--- config.mk ---
export PLATFORM = asap7
export DESIGN_NAME = proto_serialize
export DESIGN_NICKNAME = d
export VERILOG_FILES = /design/src/rtl/proto_serialize.sv
export SDC_FILE = /design/constraint.sdc
export NUM_CORES = 1
export LEC_CHECK = 0
export BUFFER_PORTS_ARGS = -buffer_cell BUFx2_ASAP7_75t_R
export CORE_MARGIN = 3
export CORE_UTILIZATION = 40
export CORNER = BC
export DETAILED_ROUTE_END_ITERATION = 16
export GPL_ROUTABILITY_DRIVEN = 0
export PLACE_DENSITY_LB_ADDON = 0.15
export SYNTH_ARGS = -nofsm -noshare
export SYNTH_HDL_FRONTEND = slang
export SYNTH_SLANG_ARGS = --single-unit
--- constraint.sdc ---
# times in ps, capacitances in fF
create_clock -name clk_i -period 340 [get_ports clk_i]
set_clock_uncertainty 5 [all_clocks]
set_input_delay 51 -clock clk_i [delete_from_list [all_inputs] [get_ports clk_i]]
set_output_delay 51 -clock clk_i [all_outputs]
set_load 0.5 [all_outputs]
--- src/rtl/proto_serialize.sv ---
// Protobuf wire-format encoder: turns field commands plus payload bytes into an
// encoded byte stream behind a single valid/ready output register.
module proto_serialize #(
    parameter int unsigned LEN_W = 8
) (
    input  logic             clk_i,
    input  logic             reset_ni,
    input  logic             field_valid_i,
    output logic             field_ready_o,
    input  logic [4:0]       field_num_i,
    input  logic [2:0]       wire_type_i,
    input  logic [63:0]      value_i,
    input  logic [LEN_W-1:0] len_i,
    input  logic             hdr_only_i,
    input  logic             pl_valid_i,
    input  logic [7:0]       pl_data_i,
    output logic             pl_ready_o,
    output logic             out_valid_o,
    output logic [7:0]       out_data_o,
    input  logic             out_ready_i,
    output logic             out_last_o,
    output logic             err_o
);

    // Counter covers both the fixed byte count (up to 8) and the payload length.
    localparam int unsigned CNT_W = (LEN_W > 4) ? LEN_W : 4;

    typedef enum logic [2:0] {
        S_IDLE,
        S_KEY,
        S_VARINT,
        S_FIXED,
        S_LEN,
        S_PAYLOAD
    } state_e;

    state_e           state_q, state_d;
    logic [63:0]      r_q, r_d;
    logic [CNT_W-1:0] cnt_q, cnt_d;
    logic [2:0]       wt_q, wt_d;
    logic [7:0]       key_q, key_d;
    logic [LEN_W-1:0] len_q, len_d;
    logic             hdr_q, hdr_d;
    logic             out_valid_q, out_valid_d;
    logic [7:0]       out_data_q, out_data_d;
    logic             out_last_q, out_last_d;
    logic             err_q, err_d;
    logic             slot_free;
    logic             cmd_bad;
    logic             varint_done;

    function automatic state_e after_key(input logic [2:0] wt);
        case (wt)
            3'd0:    after_key = S_VARINT;
            3'd2:    after_key = S_LEN;
            default: after_key = S_FIXED;
        endcase
    endfunction

    assign slot_free     = !out_valid_q || out_ready_i;
    assign cmd_bad       = !(wire_type_i inside {3'd0, 3'd1, 3'd2, 3'd5}) || (field_num_i == 5'd0);
    assign varint_done   = (r_q[63:7] == 57'd0);
    assign field_ready_o = (state_q == S_IDLE);
    assign pl_ready_o    = (state_q == S_PAYLOAD) && slot_free;
    assign out_valid_o   = out_valid_q;
    assign out_data_o    = out_data_q;
    assign out_last_o    = out_last_q;
    assign err_o         = err_q;

    always_ff @(posedge clk_i) begin
        if (!reset_ni) begin
            state_q     <= S_IDLE;
            r_q         <= '0;
            cnt_q       <= '0;
            wt_q        <= '0;
            key_q       <= '0;
            len_q       <= '0;
            hdr_q       <= 1'b0;
            out_valid_q <= 1'b0;
            out_data_q  <= '0;
            out_last_q  <= 1'b0;
            err_q       <= 1'b0;
        end else begin
            state_q     <= state_d;
            r_q         <= r_d;
            cnt_q       <= cnt_d;
            wt_q        <= wt_d;
            key_q       <= key_d;
            len_q       <= len_d;
            hdr_q       <= hdr_d;
            out_valid_q <= out_valid_d;
            out_data_q  <= out_data_d;
            out_last_q  <= out_last_d;
            err_q       <= err_d;
        end
    end

    // Next-state and output-register load; a byte loads only when the slot is free.
    always_comb begin
        state_d     = state_q;
        r_d         = r_q;
        cnt_d       = cnt_q;
        wt_d        = wt_q;
        key_d       = key_q;
        len_d       = len_q;
        hdr_d       = hdr_q;
        out_valid_d = out_valid_q;
        out_data_d  = out_data_q;
        out_last_d  = out_last_q;
        err_d       = 1'b0;

        if (slot_free) begin
            out_valid_d = 1'b0;
            out_last_d  = 1'b0;
        end

        case (state_q)
            S_IDLE: begin
                if (field_valid_i) begin
                    wt_d  = wire_type_i;
                    key_d = {field_num_i, wire_type_i};
                    len_d = len_i;
                    hdr_d = hdr_only_i;
                    r_d   = (wire_type_i == 3'd2) ? 64'(len_i) : value_i;
                    cnt_d = (wire_type_i == 3'd1) ? CNT_W'(8) : CNT_W'(4);
                    if (cmd_bad) begin
                        err_d = 1'b1;
                    end else if (slot_free) begin
                        out_valid_d = 1'b1;
                        out_data_d  = {field_num_i, wire_type_i};
                        state_d     = after_key(wire_type_i);
                    end else begin
                        state_d = S_KEY;
                    end
                end
            end
            S_KEY: begin
                if (slot_free) begin
                    out_valid_d = 1'b1;
                    out_data_d  = key_q;
                    state_d     = after_key(wt_q);
                end
            end
            S_VARINT: begin
                if (slot_free) begin
                    out_valid_d = 1'b1;
                    out_data_d  = {!varint_done, r_q[6:0]};
                    r_d         = r_q >> 7;
                    if (varint_done) begin
                        out_last_d = 1'b1;
                        state_d    = S_IDLE;
                    end
                end
            end
            S_FIXED: begin
                if (slot_free) begin
                    out_valid_d = 1'b1;
                    out_data_d  = r_q[7:0];
                    r_d         = r_q >> 8;
                    cnt_d       = cnt_q - CNT_W'(1);
                    if (cnt_q == CNT_W'(1)) begin
                        out_last_d = 1'b1;
                        state_d    = S_IDLE;
                    end
                end
            end
            S_LEN: begin
                if (slot_free) begin
                    out_valid_d = 1'b1;
                    out_data_d  = {!varint_done, r_q[6:0]};
                    r_d         = r_q >> 7;
                    if (varint_done) begin
                        if (hdr_q || (len_q == '0)) begin
                            out_last_d = 1'b1;
                            state_d    = S_IDLE;
                        end else begin
                            cnt_d   = CNT_W'(len_q);
                            state_d = S_PAYLOAD;
                        end
                    end
                end
            end
            S_PAYLOAD: begin
                if (pl_valid_i && slot_free) begin
                    out_valid_d = 1'b1;
                    out_data_d  = pl_data_i;
                    cnt_d       = cnt_q - CNT_W'(1);
                    if (cnt_q == CNT_W'(1)) begin
                        out_last_d = 1'b1;
                        state_d    = S_IDLE;
                    end
                end
            end
            default: state_d = S_IDLE;
        endcase
    end

endmodule

**Yosys cells after proc, flatten, opt, wreduce, memory -nomap -nowiden**

Cells that the tools add are included.

- Output and inout bits: 13
- Bits in registers: 106

- Reduce and logical (&&, ||, !) cells: 26
- Mux-type cells: 53
- Equal/unequal tests: 22
- Add/sub/neg operators: 1

Operators with widths:

| cell | number |
|---|---|
| 64-bit 2-to-1 mux | 4 |
| 64-bit one-hot mux with 3 select lines | 1 |
| 8-bit 2-to-1 mux | 13 |
| 57-bit zero test | 1 |
| 8-bit one-hot mux with 5 select lines | 1 |
| 3-bit 2-to-1 mux | 12 |
| 8-bit one-hot mux with 4 select lines | 1 |
| 2-bit inequality test, second input constant | 9 |
| 3-bit one-hot mux with 6 select lines | 1 |
| 1-bit 2-to-1 mux | 15 |
| 3-bit by 2-bit == test with 1-bit output, second input constant | 4 |
| 3-bit one-hot mux with 2 select lines | 2 |
| 3-bit == test, second input constant | 3 |
| 3-bit zero test | 3 |
| 9-bit AND reduction | 1 |
| 8-bit by 1-bit == test with 1-bit output, second input constant | 1 |
| 8-bit zero test | 1 |
| 8-bit AND reduction | 1 |
| 4-bit nonzero test | 2 |
| 8-bit by 1-bit subtractor with 8-bit output, second input constant | 1 |
| 7-bit AND reduction | 1 |
| 3-bit by 1-bit == test with 1-bit output, second input constant | 2 |
| 2-bit by 1-bit inequality test with 1-bit output, second input constant | 3 |
| 5-bit zero test | 1 |
| 13 further kinds | 18 |

**Logic depth before layout (Yosys ltp)**

Gate-level depths: netlist (run 1).

- Word-level depth: 7
- Depth in mapped cells: 9
- Depth with buffers taken out: 6

**Least setup slack after synthesis (run 1)**

OpenSTA, ideal clock, no wires.

- Kind: input port to flip-flop
- Start point: input port wire_type_i[0]
- End point: register r_q[13]
- Arrival time: 212.8 ps
- Path buffers: 4
- Slack: 107.0 ps
- Setup time: 15.2 ps
- Stages on the path: 9
- Cells stage by stage: BUFx4f > NOR2x2 > NAND2x2 > AND2x4 > BUFx6f > BUFx3 > BUFx2 > AO221x1 > OA211x2

- Longest elaborated chain between the ends: 4

Ends and longest elaborated chain:

| item | RTL line | text |
|---|---|---|
| from (decl) | 11 | `input logic [2:0] wire_type_i,` |
| 3-bit by 2-bit == test with 1-bit output | 124 | `r_d = (wire_type_i == 3'd2) ? 64'(len_i) : value_i;` |
| 64-bit 2-to-1 mux | 124 |  |
| 64-bit 2-to-1 mux | 119 | `if (field_valid_i) begin` |
| 64-bit one-hot mux with 3 select lines | 117 | `case (state_q)` |
| to (signal assigned) | 85 | `r_q <= r_d;` |
| to (decl) | 38 | `logic [63:0] r_q, r_d;` |

No other way between the ends. The select of a mux whose other input is x is not followed.
A chain may end at the register's enable or synchronous reset.

**Worst setup path in the final report (run 1)**

- Start point: register state_q[2]
- End point: register r_q[4]

- Longest elaborated chain between the ends: 4

Ends and longest elaborated chain:

| item | RTL line | text |
|---|---|---|
| from (decl) | 37 | `state_e state_q, state_d;` |
| from (signal assigned) | 84 | `state_q <= state_d;` |
| 3-bit == test / 3-bit by 2-bit == test with 1-bit output (equally long branches) | 117 |  |
| 2-bit OR reduction (no line) | n/a |  |
| 2-bit by 1-bit inequality test with 1-bit output (no line) / 3-bit nonzero test (equally long branches) | n/a |  |
| 4-bit AND reduction (no line) | n/a |  |

Several ways; a longest one is shown, not always the timed one.

==> results of run 1 <==
==> flip-flops by register name, summed over array words and instances, names as in the netlist <==
signal       flops
cnt_q            8
err_o            1
hdr_q            1
key_q            6
len_q            8
out_data_o       8
out_last_o       1
out_valid_o      1
r_q             64
state_q          3
wt_q             2
==> metal layers <==
metal | wire length, um | part of all wire | GRT usage
M3 | 1170 | 0.45 | 0.126
M5 | 133 | 0.051 | 0.0255
M7 | 0 | 0 | 0
M4 | 298 | 0.12 | 0.0293
M2 | 985 | 0.38 | 0.148
M6 | 0 | 0 | 0
==> layout by cell type, fill, tap and decap left out, types with 2 or more instances in the layout <==
cell type,instances
AOI211x1,2
DFFHQNx1,103
BUFx2,107
BUFx6f,5
AND3x1,28
INVx1,82
OR3x1,46
AND5x1,11
OA21x2,17
INVx5,2
AO221x1,9
NAND2x1,45
AO21x1,51
NOR2x1,59
BUFx4,9
AO211x2,8
AO22x1,2
NOR2x2,2
AOI21x1,5
AND4x1,17
INVx2,2
AO32x1,49
OAI22x1,14
BUFx3,9
XNOR2x2,4
AND2x2,12
OR2x2,5
OA211x2,95
NAND2x2,2
OAI21x1,3
==> layout make-up <==
cell class	instances	area, um2	area share
Timing Repair Buffer	120	9.24	0.0924
Tap cell	110	3.21	0.0320
Multi-Input combinational cell	495	52.2	0.522
Inverter	84	3.70	0.0370
Clock inverter	3	0.321	0.00320
Sequential cell	103	30.0	0.300
Clock buffer	12	1.34	0.0134
==> path summary, 6_finish.rpt <==
kind | from | end | slack [ps] | cells past startpoint
worst max-delay path | state_q[2] | r_q[4] | 25 | 7
worst min-delay path | hdr_only_i | hdr_q | 12 | 2
worst max register to register | state_q[2] | r_q[4] | 25 | 7
worst min register to register | key_q[7] | key_q[7] | 52 | 2
==> cells by family after synthesis <==
kind of cell	after synthesis
xor gates and xnor gates	5
DFF	103
buffers and inverters	151
AOI/OAI and AO/OA	258
and+or+nand+nor	232
==> cells in the mapped netlist, types with 14 or more instances <==
library cell | n | area (um2)
AND3x1 | 28 | 2.45
OR3x1 | 47 | 4.11
OA211x2 | 95 | 11.1
OAI22x1 | 14 | 2.04
DFFHQNx1 | 103 | 30.0
AO21x1 | 51 | 4.46
INVx1 | 82 | 3.59
NAND2x1 | 45 | 3.94
NOR2x1 | 59 | 5.16
BUFx2 | 50 | 3.65
OA21x2 | 17 | 1.74
AO32x1 | 49 | 5.72
AND4x1 | 17 | 1.74
==> power breakdown <==
| part | switching, mW | total [mW] | internal, mW |
|---|---|---|---|
| clock network | 0.165 | 0.267 | 0.102 |
| logic | 0.724 | 1.45 | 0.727 |
| registers | 0.168 | 0.897 | 0.729 |
| total | 1.06 | 2.62 | 1.56 |
==> stage by stage <==
| step | instances | worst slack [ps] | power (mW) | hold slack [ps] | util |
|---|---|---|---|---|---|
| detailed placement | 912 | 41.5 | 2.36 | 51.3 | 0.440 |
| finish | 927 | 24.6 | 2.62 | 12.1 | 0.447 |
| CTS | 927 | 42.3 | 2.61 | 10.9 | 0.447 |
| floorplan | 749 | 107 | 2.22 | 50.0 | - |
| global placement | 912 | 45.6 | 2.35 | 51.2 | 0.440 |
| global route | 927 | 28.0 | 2.70 | 9.06 | 0.447 |
==> flow_metrics.tcl, run 1 <==
set metrics [dict create \
    drc 0 \
    start_util 0.409 \
    grt_max_degree 58 \
    worstSetupPathType "reg2reg" \
    slew-limit-headroom 0.667 \
    worstSetupEndpointType "register" \
    synthSimpleGateAreaFrac 0.233 \
    layout-drive-gt1-share 0.351 \
    period_minus_slack_ps 315 \
    syn_area_um2 91.5 \
    hold_viol 0 \
    synth_xor_area_frac 0.00877 \
    clk_pin_slew_ps 25 \
    cts_sinks 103 \
    synth_comb_area_leader "compound AO/OA/AOI/OAI gates" \
    fin_setup_tns_ps 0 \
    synth_cell_types 37 \
    nFillCells 1163 \
    cts_buffers 9 \
    grt_pass1_vias 6859 \
    coreArea_um2 224 \
    syn_nets 843 \
    critPathRequiredTime_ps 385 \
    cts_max_level 3 \
    tightest_slew_ps 106 \
    design_area_um2 100 \
    grt_pass1_wl_um 3870 \
    setup_violations 0 \
    cp-start-kind "register" \
    async_flop_share 0 \
    ys_warn_count 1 \
    timing.final.crit_share 0.928 \
    syn_inst 749 \
    hp-class "in2reg" \
    cap_violations 0 \
    via_per_inst 8.14 \
    worstPathMaxFanout 43 \
    status "completed" \
    cp_slowest_cell "DFFHQNx1" \
    wire_per_inst_um 2.79 \
    ys_ff_latch 103 \
    peakVddDrop_uv 6650 \
    cts_tree "done" \
    arrival_ps 360 \
    crit_path_max_incr_delay_ps 76 \
    synth-seq-area-share 0.328 \
    die_h_um 21.1 \
    p_per_area_nw_per_um2 26100 \
    cts_setup_buffers 0 \
    antenna_cells 0 \
    drt_iter0_drc 258 \
    dpl_cell_area_um2 98.4 \
    synth_fa_ha_area_frac 0 \
    dp_hpwl_um 1950 \
    io_pins 107 \
    first_pass_iters 4 \
    globalRoute.totalOverflow 0 \
    core.rowCount 55 \
    insertion_delay_ps 52 \
    synth_ff_type "DFFHQNx1" \
    die_w_um 21.1 \
    dieArea_um2 446 \
    holdBufCountCts 0 \
    critPathTopFamily "simple AND/OR/NAND/NOR gates" \
    vias 7542 \
    max_freq_ghz 3.17 \
    routed_wl_um 2590 \
    port_buffers 106 \
    cp.buffers_inverters 2 \
    slew_violations 0 \
    syn-mean-instance-area_um2 0.122 \
    syn_to_final_growth_pct 9.42 \
    clockRootBuffer "BUFx4" \
    clock_path_buffers 2 \
    synth_compound_gate_area_share 0.330 \
    nets 907 \
    p_leak_nw 58.2 \
    grt.total_usage 0.0673 \
    path_cells "AND3x1 -> INVx1 -> BUFx3 -> NAND2x1 -> OAI22x1 -> AO21x1 -> OA211x2" \
    ctsResizeCount 0 \
    rsz0062_at_grt "false" \
    drtAntennaViolNets 0 \
]
Power figures use the tool's default switching activity.
==> run 2, diff against run 1 <==
--- a/config.mk
+++ b/config.mk
@@ -11,7 +11,7 @@
 export CORNER = BC
 export DETAILED_ROUTE_END_ITERATION = 16
 export GPL_ROUTABILITY_DRIVEN = 0
-export PLACE_DENSITY_LB_ADDON = 0.15
+export PLACE_DENSITY = 0.72
 export SYNTH_ARGS = -nofsm -noshare
 export SYNTH_HDL_FRONTEND = slang
 export SYNTH_SLANG_ARGS = --single-unit
==> run 2 against run 1 <==
Sequential share of layout area fell by 0.17 points. Non-clock buffer count shrank 4. Fmax rose by 1.5%. Register-to-register slack gained 5 ps. Sequential power about the same. Flip-flop and latch count stayed put. Wire length fell by 4.6%. Critical path depth unchanged. Clock-buffer cell count did not move. Critical endpoint is now r_q[25].
==> flow_metrics.tcl, run 2 (synthesized netlist as in run 1, its figures left out) <==
set metrics [dict create \
    cts_setup_buffers 0 \
    status "completed" \
    critPathRequiredTime_ps 386 \
    first_pass_iters 4 \
    nFillCells 1172 \
    syn_to_final_growth_pct 10.0 \
    p_sw_mw 1.05 \
    drc 0 \
    finalPower_mw 2.69 \
    mostFrequentLayoutCell "BUFx2" \
    timing.final.crit_share 0.913 \
    globalRoute.totalOverflow 0 \
    clock_path_buffers 2 \
    vias 7566 \
    cts_buffers 9 \
    nets 903 \
    grt.total_usage 0.0633 \
    p_seq_frac 0.334 \
    max_freq_ghz 3.22 \
    worstSetupPathDepth 7 \
    hold_path_depth 2 \
    ff2ff_path_depth 7 \
    slew-limit-headroom 0.390 \
    worstPathMaxFanout 66 \
    cp-start-kind "register" \
    arrival_ps 357 \
    via_per_inst 8.19 \
    cp_slowest_cell "DFFHQNx1" \
    layout-drive-gt1-share 0.349 \
    hold_ws_ps 13.5 \
    cts_max_level 3 \
    slew_violations 0 \
    multi_input_area_um2 52.2 \
    cp.buffers_inverters 1 \
    regMostFlops "r_q" \
    hp-class "in2reg" \
    p_leak_nw 58.6 \
    largest_reg_flops 64 \
    wire_per_inst_um 2.67 \
    dp_hpwl_um 1830 \
    p_sw_frac 0.392 \
    coreArea_um2 224 \
    rsz0062_at_grt "false" \
    io_pins 107 \
    fin_setup_tns_ps 0 \
    grt_pass1_vias 6477 \
    drtAntennaViolNets 0 \
    tightest_slew_ps 195 \
    port_buffers 106 \
    intPower_mw 1.64 \
    core.rowCount 55 \
    final_cell_mix "106 x BUFx2, 103 x DFFHQNx1, 95 x OA211x2, 82 x INVx1, 59 x NOR2x1" \
    period_minus_slack_ps 311 \
    critPathTopFamily "simple AND/OR/NAND/NOR gates" \
    peakVddDrop_uv 8420 \
    worstSetupPathType "reg2reg" \
    dieArea_um2 446 \
    start_util 0.409 \
    clockRootBuffer "BUFx4" \
    drt_iter0_drc 282 \
    hold_viol 0 \
    power_frac_comb 0.536 \
    cap_violations 0 \
    cts_sinks 103 \
    crit_path_max_incr_delay_ps 73 \
    setup_violations 0 \
    die_w_um 21.1 \
    insertion_delay_ps 52 \
    register_area_um2 30.0 \
    clk_pin_slew_ps 24 \
    p_per_area_nw_per_um2 26700 \
    pwr-share-clk 0.130 \
    grt_max_degree 67 \
    worstSetupEndpointType "register" \
    path_cells "NAND2x2 -> NOR2x2 -> OR2x2 -> AOI22x1 -> BUFx6f -> OR3x1 -> OA211x2" \
    die_h_um 21.1 \
    grt_pass1_wl_um 3640 \
    routed_wl_um 2470 \
    ctsResizeCount 0 \
    cts_tree "done" \
    antenna_cells 0 \
    holdBufCountCts 0 \
]
==> run 2: changes by cell type in the layout (fill, tap and decap cells not counted) <==
cell,change
BUFx4f,-1
BUFx2,-1
BUFx3,-2
BUFx24,+2
BUFx6f,-2
CKINVDCx6p67,+1
==> run 2: metrics by stage <==
stage | worst slack [ps] | instance area [um2] | std cells | util
floorplan | 107 | 91.5 | 749 | -
global placement | 42.7 | 98.0 | 908 | 0.438
detailed placement | 35.5 | 98.0 | 908 | 0.438
CTS | 40.7 | 101 | 924 | 0.450
global route | 30.6 | 101 | 924 | 0.450
finish | 29.4 | 101 | 924 | 0.450
==> run 2: layout make-up <==
class	count	area share
clock buffer	12	0.0201
multi-input combinational	495	0.519
clock inverter	4	0.00666
inverter	84	0.0368
timing repair buffer	116	0.0872
tap	110	0.0319
sequential	103	0.298
==> run 2: worst paths after layout <==
path              slack, ps       to  startpoint
setup reg to reg         29  r_q[25]  state_q[1]
hold reg to reg          52   r_q[0]      r_q[0]
hold / removal           13    hdr_q  hdr_only_i
setup / recovery         29  r_q[25]  state_q[1]
==> run 2: power groups by stage <==
stage               registers, mW  logic (mW)  clock network, mW
floorplan                   0.881        1.34                  0
global placement            0.917        1.42                  0
detailed placement          0.916        1.42                  0
CTS                         0.896        1.43              0.350
global route                0.908        1.50              0.362
finish                      0.899        1.44              0.349
==> run 2: metal layers <==
layer | part of all wire | wire length [um] | up-vias | global-route usage
M5 | 0.047 | 115 | 0 | 0.0225
M1 | - | - | 2864 | -
M6 | 0 | 0 | 0 | 0
M4 | 0.14 | 356 | 65 | 0.0335
M7 | 0 | 0 | - | 0
M3 | 0.44 | 1080 | 553 | 0.112
M2 | 0.37 | 915 | 4084 | 0.143
==> run 2: worst reg2reg max path: stages, from the launching register on <==
cell and delay, ps:
DFFHQNx1 73, NAND2x2 28, NOR2x2 32, OR2x2 32
AOI22x1 15, BUFx6f 24, OR3x1 79, OA211x2 26
==> run 3, diff against run 2 <==
--- a/config.mk
+++ b/config.mk
@@ -11,7 +11,6 @@
 export CORNER = BC
 export DETAILED_ROUTE_END_ITERATION = 16
 export GPL_ROUTABILITY_DRIVEN = 0
-export PLACE_DENSITY = 0.72
 export SYNTH_ARGS = -nofsm -noshare
 export SYNTH_HDL_FRONTEND = slang
 export SYNTH_SLANG_ARGS = --single-unit
==> run 3 against run 2 <==
Sequential share of layout area down 0.12 points. Fmax is 2.6% higher. Combinational power barely moved. Clock power decreased by 6.3%. First-iteration DRC count is 11% higher. Register-to-register slack better by 8 ps. Clock-buffer cell count up 1. Via count barely moved. Largest cell class unchanged. Largest power group unchanged.
==> flow_metrics.tcl, run 3 (synthesized netlist as in run 1, its figures left out) <==
set metrics [dict create \
    m2_usage 0.147 \
    holdBufCountCts 0 \
    drt_iter0_drc 312 \
    drtAntennaViolNets 0 \
    cp_slowest_cell "DFFHQNx1" \
    antenna_cells 0 \
    dp.cells 913 \
    cp.buffers_inverters 1 \
    worst_slack_ps 37.3 \
    status "completed" \
    setup_violations 0 \
    mostFrequentLayoutCell "BUFx2" \
    first_pass_iters 4 \
    globalRoute.totalOverflow 0 \
    nFillCells 1170 \
    start_util 0.409 \
    routed_wl_um 2580 \
    worstPathMaxFanout 19 \
    grt_max_degree 80 \
    path_cells "NAND2x2 -> NOR2x2 -> OR2x2 -> AO32x1 -> BUFx3 -> AND3x1 -> OA21x2" \
    fin_setup_tns_ps 0 \
    p_leak_nw 58.8 \
    use_m4 0.0261 \
    io_pins 107 \
    critPathRequiredTime_ps 388 \
    grt_busiest_layer "M2" \
    wl_m2_um 1000 \
    wire_per_inst_um 2.77 \
    syn_to_final_growth_pct 10.5 \
    cts_sinks 103 \
    tightest_slew_ps 111 \
    final_util 0.452 \
    design_area_um2 101 \
    clockRootBuffer "BUFx4" \
    cts_max_level 3 \
    rsz0062_at_grt "false" \
    port_buffers 106 \
    arrival_ps 351 \
    hold_ws_ps 13.2 \
    crit_path_max_incr_delay_ps 70 \
    wl_m3_um 1130 \
    use_m3 0.120 \
    place_ws_ps 36.8 \
    hold_viol 0 \
    slew_violations 0 \
    die_w_um 21.1 \
    dp_hpwl_um 1940 \
    dieArea_um2 446 \
    ctsResizeCount 0 \
    period_minus_slack_ps 303 \
    hp-class "in2reg" \
    nets 908 \
    clock_path_buffers 2 \
    cts_tree "done" \
    via_per_inst 8.15 \
    grt_pass1_vias 6718 \
    cts_buffers 9 \
    multi_input_area_um2 52.2 \
    timing.final.crit_share 0.890 \
    slew-limit-headroom 0.653 \
    routed-wl-m4_um 279 \
    finalPower_mw 2.68 \
    die_h_um 21.1 \
    worstSetupEndpointType "register" \
    core.rowCount 55 \
    largest_reg_flops 64 \
    cts_setup_buffers 0 \
    p_per_area_nw_per_um2 26500 \
    grt_pass1_wl_um 3800 \
    cp-start-kind "register" \
    final_cells 929 \
    drc 0 \
    cap_violations 0 \
    vias 7571 \
    worstSetupPathType "reg2reg" \
    register_area_um2 30.0 \
    max_freq_ghz 3.30 \
    layout-drive-gt1-share 0.353 \
    insertion_delay_ps 52 \
    critPathTopFamily "simple AND/OR/NAND/NOR gates" \
    peakVddDrop_uv 8680 \
    dpl_cell_area_um2 98.4 \
    regMostFlops "r_q" \
    clk_pin_slew_ps 24 \
    grt.total_usage 0.0660 \
    coreArea_um2 224 \
    final_cell_mix "106 x BUFx2, 103 x DFFHQNx1, 95 x OA211x2, 82 x INVx1, 59 x NOR2x1" \
]
-- run 3: cell types whose count changed in the layout (fill, tap and decap cells not counted), sizes merged --
| cell | before | now |
|---|---|---|
| CKINVDC | 1 | 2 |
| INV | 87 | 85 |
| BUF | 128 | 134 |
-- run 3: per-layer routing --
layer | share of wire | up-vias
M1 | - | 2874
M2 | 0.39 | 4132
M3 | 0.44 | 475
M4 | 0.11 | 86
M5 | 0.063 | 4
M6 | 0 | 0
M7 | 0 | -
-- run 3: layout make-up --
| cell class | instances | area share |
|---|---|---|
| clock buffer | 13 | 0.0192 |
| clock inverter | 3 | 0.00707 |
| inverter | 84 | 0.0366 |
| multi-input combinational | 495 | 0.517 |
| sequential | 103 | 0.297 |
| tap | 110 | 0.0317 |
| timing repair buffer | 121 | 0.0912 |
-- run 3: worst reg2reg max path, delay by kind of cell (launching register included) --
kind                   cells  stage delay, ps
AO/OA/AOI/OAI              2              71
buffers and inverters      1              38
flip-flops                 1              70
AND/OR/NAND/NOR            4             122
-- run 3: path summary, 6_finish.rpt --
kind,from,to,slack (ps),depth (start not counted)
min reg2reg,r_q[1],r_q[1],52,2
max,state_q[1],r_q[57],37,7
max reg2reg,state_q[1],r_q[57],37,7
min,len_i[3],len_q[3],13,2
-- run 3: where the power goes --
part | internal [mW] | leakage, nW | switching, mW
Clock | 0.157 | 1.92 | 0.170
Combinational | 0.731 | 40.2 | 0.724
Sequential | 0.729 | 16.6 | 0.167
Total | 1.62 | 58.8 | 1.06
